File: src/rtl/xext_bus_master.sv
// xext_bus_master: single-outstanding initiator for the external peripheral bus.
// Optional macro XEXT_ADDR_CHECK_EN rejects commands outside the peripheral map with rsp_err.
`ifndef EXT_ADDR_W
`define EXT_ADDR_W 8
`endif
`ifndef DATA_W
`define DATA_W 8
`endif
`ifndef SWITCH_BASE
`define SWITCH_BASE 8'h10
`endif
`ifndef BUTTON_BASE
`define BUTTON_BASE 8'h11
`endif
`ifndef LFSR_BASE
`define LFSR_BASE 8'h12
`endif
`ifndef LED_BASE
`define LED_BASE 8'h20
`endif
`ifndef DISPLAY0
`define DISPLAY0 8'h30
`endif
`ifndef DISPLAY1
`define DISPLAY1 8'h31
`endif
`ifndef DISPLAY2
`define DISPLAY2 8'h32
`endif
`ifndef DISPLAY3
`define DISPLAY3 8'h33
`endif

module xext_bus_master #(
  parameter int WAIT_CYCLES = 1
) (
  input  logic                   clk,
  input  logic                   rst_n,
  input  logic                   cmd_valid,
  output logic                   cmd_ready,
  input  logic                   cmd_we,
  input  logic [`EXT_ADDR_W-1:0] cmd_addr,
  input  logic [`DATA_W-1:0]     cmd_wdata,
  output logic                   rsp_valid,
  input  logic                   rsp_ready,
  output logic [`DATA_W-1:0]     rsp_rdata,
  output logic                   rsp_err,
  output logic [`EXT_ADDR_W-1:0] ext_addr,
  output logic                   ext_rd_en,
  output logic                   ext_wr_en,
  output logic [`DATA_W-1:0]     ext_wdata,
  input  logic [`DATA_W-1:0]     ext_rdata
);

  localparam logic [1:0] ST_IDLE   = 2'd0;
  localparam logic [1:0] ST_SETUP  = 2'd1;
  localparam logic [1:0] ST_STROBE = 2'd2;
  localparam logic [1:0] ST_RESP   = 2'd3;

  localparam logic [3:0] WAIT_LD = 4'(WAIT_CYCLES);

  logic [1:0]             state_q, state_d;
  logic [3:0]             cnt_q, cnt_d;
  logic                   we_q, we_d;
  logic [`EXT_ADDR_W-1:0] addr_q, addr_d;
  logic [`DATA_W-1:0]     wdata_q, wdata_d;
  logic                   rd_en_q, rd_en_d;
  logic                   wr_en_q, wr_en_d;
  logic                   rsp_valid_q, rsp_valid_d;
  logic [`DATA_W-1:0]     rdata_q, rdata_d;
  logic                   err_q, err_d;
  logic                   accept;
  logic                   cmd_legal;

  assign cmd_ready = (state_q == ST_IDLE);
  assign accept    = cmd_valid && cmd_ready;

`ifdef XEXT_ADDR_CHECK_EN
  // Writes target only the LED and display registers; reads only the input devices.
  always_comb begin
    if (cmd_we) begin
      cmd_legal = (cmd_addr == `LED_BASE) || (cmd_addr == `DISPLAY0) ||
                  (cmd_addr == `DISPLAY1) || (cmd_addr == `DISPLAY2) ||
                  (cmd_addr == `DISPLAY3);
    end else begin
      cmd_legal = (cmd_addr == `SWITCH_BASE) || (cmd_addr == `BUTTON_BASE) ||
                  (cmd_addr == `LFSR_BASE);
    end
  end
`else
  assign cmd_legal = 1'b1;
`endif

  // NOTE: every variable gets a default before the case so no latch is inferred.
  always_comb begin
    state_d     = state_q;
    cnt_d       = cnt_q;
    we_d        = we_q;
    addr_d      = addr_q;
    wdata_d     = wdata_q;
    rd_en_d     = 1'b0;
    wr_en_d     = 1'b0;
    rsp_valid_d = rsp_valid_q;
    rdata_d     = rdata_q;
    err_d       = err_q;

    case (state_q)
      ST_IDLE: begin
        if (accept) begin
          if (!cmd_legal) begin
            rsp_valid_d = 1'b1;
            err_d       = 1'b1;
            rdata_d     = '0;
            state_d     = ST_RESP;
          end else begin
            addr_d = cmd_addr;
            we_d   = cmd_we;
            err_d  = 1'b0;
            cnt_d  = WAIT_LD;
            if (cmd_we) wdata_d = cmd_wdata;
            if (WAIT_LD == 4'd0) begin
              // No setup phase: the strobe register loads on the accept edge.
              state_d = ST_STROBE;
              rd_en_d = !cmd_we;
              wr_en_d = cmd_we;
            end else begin
              state_d = ST_SETUP;
            end
          end
        end
      end
      ST_SETUP: begin
        cnt_d = cnt_q - 4'd1;
        if (cnt_q == 4'd1) begin
          state_d = ST_STROBE;
          rd_en_d = !we_q;
          wr_en_d = we_q;
        end
      end
      ST_STROBE: begin
        rdata_d     = we_q ? '0 : ext_rdata;
        rsp_valid_d = 1'b1;
        state_d     = ST_RESP;
      end
      ST_RESP: begin
        if (rsp_ready) begin
          rsp_valid_d = 1'b0;
          state_d     = ST_IDLE;
        end
      end
      default: state_d = ST_IDLE;
    endcase
  end

  // NOTE: state uses non-blocking assignments so all registers update together;
  // the asynchronous reset also drops strobes mid-transaction without a response.
  always_ff @(posedge clk or negedge rst_n) begin
    if (!rst_n) begin
      state_q     <= ST_IDLE;
      cnt_q       <= '0;
      we_q        <= 1'b0;
      addr_q      <= '0;
      wdata_q     <= '0;
      rd_en_q     <= 1'b0;
      wr_en_q     <= 1'b0;
      rsp_valid_q <= 1'b0;
      rdata_q     <= '0;
      err_q       <= 1'b0;
    end else begin
      state_q     <= state_d;
      cnt_q       <= cnt_d;
      we_q        <= we_d;
      addr_q      <= addr_d;
      wdata_q     <= wdata_d;
      rd_en_q     <= rd_en_d;
      wr_en_q     <= wr_en_d;
      rsp_valid_q <= rsp_valid_d;
      rdata_q     <= rdata_d;
      err_q       <= err_d;
    end
  end

  assign ext_addr  = addr_q;
  assign ext_wdata = wdata_q;
  assign ext_rd_en = rd_en_q;
  assign ext_wr_en = wr_en_q;
  assign rsp_valid = rsp_valid_q;
  assign rsp_rdata = rdata_q;
  assign rsp_err   = err_q;

endmodule
File: config.mk
export PLATFORM = ihp-sg13g2
export DESIGN_NAME = xext_bus_master
export DESIGN_NICKNAME = d
export VERILOG_FILES = /design/src/rtl/xext_bus_master.sv
export SDC_FILE = /design/constraint.sdc
export NUM_CORES = 1
export LEC_CHECK = 0
export ABC_AREA = 1
export BUFFER_PORTS_ARGS = -buffer_cell sg13g2_buf_2
export CAP_MARGIN = 30
export CORE_MARGIN = 20
export CORE_UTILIZATION = 25
export DETAILED_ROUTE_END_ITERATION = 10
export GPL_TIMING_DRIVEN = 1
export PLACE_DENSITY = 0.57
export SLEW_MARGIN = 20
export SYNTH_ARGS = -nofsm -noshare
export SYNTH_HDL_FRONTEND = slang
export SYNTH_SLANG_ARGS = --single-unit
File: constraint.sdc
create_clock -name clk -period 1.1 [get_ports clk]
set_clock_uncertainty 0.1 [all_clocks]
set_input_delay 0.11 -clock clk [delete_from_list [all_inputs] [get_ports clk]]
set_output_delay 0.11 -clock clk [all_outputs]
set_load 0.01 [all_outputs]
==> results.toml, run 1 <==
[drt]
drc_errors = 0
dr_total_vias = 1200
first_pass_iters = 4
wire_per_inst_um = 21.2
viasPerCell = 4.69
first_iter_violations = 44
antenna_left = 0
wirelength_um = 5430

[timing]
fmax_mhz = 968
tightest_slew_ps = 238
setup_ws_ps = 66.5
min_period_ps = 1030
layout_worst_path_cycle_share = 0.940
slew_violations = 0
setup_viol = 0
drv_fanout = 0
slew_headroom = 0.905
hold_viol_final = 0

[yosys]
ys_types = 18
syn_nets = 171
syn_avg_cell_area_um2 = 18.3
yosysTopAreaCell = "dfrbpq_1"
syn_inst = 142
synthMuxAreaShare = 0.0559
synth_comb_area_leader = "simple AND/OR/NAND/NOR gates"
yosys.area_share.simple = 0.143
synth.yosys.seq_area_share = 0.642
synth-warning-count = 1
synth_xor_area_frac = 0
yosys.area.top_type_share = 0.642
synth_compound_area_frac = 0.0804
yosys_register_bits = 34
synthTopCellsByArea = "dfrbpq_1 (64%), o21ai_1 (7.7%), mux2_1 (5.6%), inv_1 (5.5%), nand2_1 (5.3%)"
synth.cell_area_um2 = 2590

[pwr]
p_switching_mw = 1.10
p_int_mw = 3.40
p_sw_frac = 0.245
ir_drop_mv = 7.33
clockPowerShare = 0.137
power_frac_seq = 0.582
combPwrFrac = 0.281
p_per_area_nw_per_um2 = 1180
power.leakage_nw = 407

[floorplan]
num_rows = 26
dieArea_um2 = 20100
taps = 0
start_util = 0.261
coreArea_um2 = 9950
ios = 58
dieWidth_um = 142
die_height_um = 142

[setup_path]
path_max_fanout = 8
crit_path_start_kind = "flip-flop"
crit_top_cell = "nand2_1"
path_depth = 7
rr_worst_depth = 7
endpoint_kind = "flip-flop"
path_cells = "nor3_2 -> buf_8 -> buf_2 -> nor2_1 -> nand2_1 -> nand2_1 -> nand2_1"
reg2reg_to = "state_q[1]"
cp_slowest_cell = "dfrbpq_1"
arrival_ps = 1040
crit_family = "simple AND/OR/NAND/NOR gates"
critPathCapture = "state_q[1]"
cp_num_buf_inv = 2
worst-r2r-setup-slack_ps = 70
worst-endpoint-required_ps = 1110
path_class = "flip-flop to flip-flop"
cpPeakStageDelay_ps = 230
timing.rr.start = "state_q[0]"
critPathLaunch = "state_q[0]"

[cells_and_area]
nFillCells = 628
layout_common_cells = "buf_2 (60), dfrbpq_1 (33), inv_1 (31)"
multi_input_area_um2 = 726
postLayoutCellArea_um2 = 3830
seq_area_um2 = 1670
layout-drive-gt1-share = 0.293
antenna_cells = 0
area_growth_pct = 47.7
fin_util = 0.385
final_cells = 256
nets = 281
final_common_cell = "buf_2"

[clocking]
ctsHtreeMaxLevel = 3
cts_sinks = 34
root_buffer = "buf_4"
cts_tree = "built"
numCtsBuffers = 9
path_clk_slew_ps = 40
clkLatencyLatePin_ps = 230
clock_path_buffers = 2

[placement]
dp_cells = 210
dp_slack_ps = -93.7
io_buffers = 56
gp_congestion = 0.521
hpwl_um = 4120
place_area_um2 = 3190

[worst_hold_path]
hold_class = "input pin to flip-flop"

[global_route]
grt.overflow.total = 0
grt_use_total = 0.0394
grt_pass1_vias = 1374
grt_max_degree = 9
antenna_found_initial = 0
grt_pass1_wl_um = 8290

[job]
max_cap_viol_count = 0

[outcome]
status = "finished, final reports clean"
registers in the layout (all words and copies together) (netlist names):
signal	count
cnt_q	4
ext_addr	8
ext_rd_en	1
ext_wdata	8
ext_wr_en	1
rsp_rdata	8
rsp_valid	1
state_q	2
we_q	1
Yosys cell counts, drive strengths merged:
cell and instances:
dfrbpq 34, inv 26, o21ai 22, nand2 20, nand3 12, nor2 9
mux2 8, buf 5, nor3 2, a21oi 1, nand4 1, nor2b 1
tielo 1
worst min-delay path by stage:
stage / endpoint / cells after the start / start
2_1_floorplan: cnt_q[0] / 0 / rst_n
3_3_place_gp: ext_rd_en / 1 / we_q
3_5_place_dp: ext_rd_en / 1 / we_q
4_1_cts: state_q[0] / 3 / cmd_valid
5_1_grt: state_q[0] / 3 / cmd_valid
6_report: state_q[0] / 3 / cmd_valid
stage by stage:
stage          hold slack, ps  TNS, ps  power (mW)
2_1_floorplan             107        0        3.27
3_3_place_gp              146        0        3.84
3_5_place_dp              141     -668        3.86
4_1_cts                  9.65        0        4.55
5_1_grt                  12.7    -17.9        4.79
6_report                 22.2        0        4.50
power groups by stage:
stage / Combinational [mW] / Sequential (mW) / Clock (mW)
floorplan: 0.580 / 2.69 / 0
global placement: 1.20 / 2.64 / 0
detailed placement: 1.22 / 2.64 / 0
CTS: 1.28 / 2.63 / 0.642
global route: 1.43 / 2.68 / 0.690
finish: 1.27 / 2.62 / 0.619
kinds of logic (layout without fill, tap and decap cells):
| kind of cell | count (synthesis) | after routing |
|---|---|---|
| simple gates | 45 | 45 |
| compound gates | 23 | 23 |
| flops | 34 | 34 |
| buf+inv | 31 | 145 |
| mux | 8 | 8 |
| other cells | 1 | 1 |
repair_timing:
item,in CTS,in global routing
endpoints found under the hold margin,26,0
setup endpoints to repair,9,16
pin swaps,0,2
resized for setup,1,2
setup buffers,0,4
hold buffers,27,0
worst min-delay path: stages:
cell and delay, ps:
buf_2 70, o21ai_1 60, nand2_1 40
routing by layer:
layer	global-route usage	vias to the layer above	routed length [um]
Metal1	-	704	-
Metal2	0.0945	490	2860
Metal3	0.0663	6	2530
Metal4	0	0	36
Metal5	0	-	0
layout make-up:
type / count / share of cell area
inverter: 26 / 0.0374
clock inverter: 6 / 0.00852
clock buffer: 9 / 0.0341
tie: 1 / 0.00189
timing repair buffer: 104 / 0.294
multi-input combinational: 76 / 0.189
sequential: 34 / 0.435
Note: power is estimated with default switching activity, not from simulation.
==> inputs of run 2 (changes only) <==
==> constraint.sdc (replaced) <==
create_clock -name clk -period 1.19 [get_ports clk]
set_clock_uncertainty 0.1 [all_clocks]
set_input_delay 0.119 -clock clk [delete_from_list [all_inputs] [get_ports clk]]
set_output_delay 0.119 -clock clk [all_outputs]
set_load 0.01 [all_outputs]
==> run 2 against run 1 <==
  * Worst setup slack better by 50 ps
  * Non-clock buffer count down 8
  * Sequential power down 7.6%
  * Global-route usage hardly changed
  * Count of clock-buffer cells in the layout unchanged
  * Design area is 2.5% lower
==> results.toml, run 2 (synthesized netlist as in run 1, its figures left out) <==
[drt]
top_layer = "Metal3"
metal2_length_um = 2920
drc_errors = 0
wirelength_um = 5460
first_pass_iters = 4
wire_per_inst_um = 22.0
antenna_left = 0
routed-wl-metal3_um = 2540
dr_total_vias = 1200
metal4_length_um = 0
first_iter_violations = 42
viasPerCell = 4.84

[placement]
gp_congestion = 0.522
hpwl_um = 4100
io_buffers = 56

[global_route]
grt_pass1_vias = 1334
grt.overflow.total = 0
grt_pass1_wl_um = 8240
grt_use_total = 0.0393
antenna_found_initial = 0
grt_max_degree = 9

[setup_path]
path_class = "flip-flop to flip-flop"
path_cells = "inv_1 -> nor2_2 -> buf_2 -> buf_2 -> o21ai_1"
cpPeakStageDelay_ps = 240
cp_slowest_cell = "dfrbpq_1"
crit_path_start_kind = "flip-flop"
path_max_fanout = 8
arrival_ps = 1070
crit_top_cell = "buf_2"
endpoint_kind = "flip-flop"
worst-endpoint-required_ps = 1190

[clocking]
clkLatencyLatePin_ps = 220
ctsHtreeMaxLevel = 3
cts_tree = "built"
clock_path_buffers = 2
cts_sinks = 34
root_buffer = "buf_4"
path_clk_slew_ps = 40
postCtsSetupRepairBufs = 0
numCtsBuffers = 9

[pwr]
power.leakage_nw = 411
p_per_area_nw_per_um2 = 1100
p_total_mw = 4.13
ir_drop_mv = 6.44

[cells_and_area]
area_growth_pct = 44.0
layout_common_cells = "buf_2 (60), dfrbpq_1 (34), inv_1 (32)"
antenna_cells = 0
multi_input_area_um2 = 726
seq_area_um2 = 1670
layout-drive-gt1-share = 0.290
final_common_cell = "buf_2"
nFillCells = 643
nets = 273

[timing]
hold_viol_final = 0
rsz0062_at_grt = "no"
setup_viol = 0
slew_headroom = 0.913
layout_worst_path_cycle_share = 0.902
fmax_mhz = 932
tightest_slew_ps = 219
tns_ps = 0
slew_violations = 0
min_period_ps = 1070
drv_fanout = 0

[floorplan]
die_height_um = 142
taps = 0
ios = 58
start_util = 0.261
dieArea_um2 = 20100
coreArea_um2 = 9950
num_rows = 26
dieWidth_um = 142

[outcome]
status = "finished, final reports clean"

[worst_hold_path]
hold_class = "input pin to flip-flop"

[job]
max_cap_viol_count = 0
-- run 2: cell count changes in the layout (fill, tap and decap cells not counted) --
cell           delta
buf_8             -1
inv_2             -1
dfrbpq_1          +1
buf_1             -5
inv_1             +1
dfrbpq_2          -1
dlygate4sd3_1     -2
-- run 2: worst paths after layout --
kind	endpoint	depth (start not counted)	slack [ps]	from
max	rsp_rdata[4]	5	120	state_q[1]
min	state_q[1]	4	10	rsp_ready
max reg2reg	rsp_rdata[4]	5	120	state_q[1]
min reg2reg	ext_rd_en	1	160	we_q
max in group asynchronous	rsp_rdata[3]	2	660	rst_n
min in group asynchronous	ext_wdata[7]	1	40	rst_n
-- run 2: worst max-delay path: cells and delay by family (launching register included) --
| family | cells | cell delay (ps) |
|---|---|---|
| AOI/OAI and AO/OA | 1 | 60 |
| buffers and inverters | 3 | 400 |
| DFF | 1 | 240 |
| and+or+nand+nor | 1 | 160 |
-- run 2: cell type report --
class / count / area share
inverter: 26 / 0.0379
sequential: 34 / 0.446
tie: 1 / 0.00194
clock inverter: 6 / 0.00874
timing repair buffer: 96 / 0.276
clock buffer: 9 / 0.0350
multi-input combinational: 76 / 0.194
-- run 2: repair_timing --
action	4_1_cts	5_1_grt
gates resized for setup	0	0
hold buffers	25	0
endpoints found under the hold margin	24	0
-- run 2: routing by layer --
layer   vias up  global-route usage
Metal4        0                   0
Metal5        -                   0
Metal1      687                   -
Metal3        0              0.0660
Metal2      513              0.0945
-- run 2: power breakdown --
group / internal, mW / total [mW] / switching, mW
logic: 0.567 / 1.14 / 0.571
registers: 2.25 / 2.42 / 0.171
clock network: 0.292 / 0.568 / 0.276
-- run 2: through the flow --
step | cells | utilization | hold slack (ps) | setup WS [ps] | cell area (um2)
floorplan | 142 | - | 116 | 270 | 2590
global placement | 208 | 0.318 | 152 | 159 | 3160
detailed placement | 208 | 0.318 | 151 | 133 | 3160
CTS | 248 | 0.375 | 4.81 | 125 | 3740
global route | 248 | 0.375 | 5.70 | 28.7 | 3740
finish | 248 | 0.375 | 13.5 | 117 | 3740
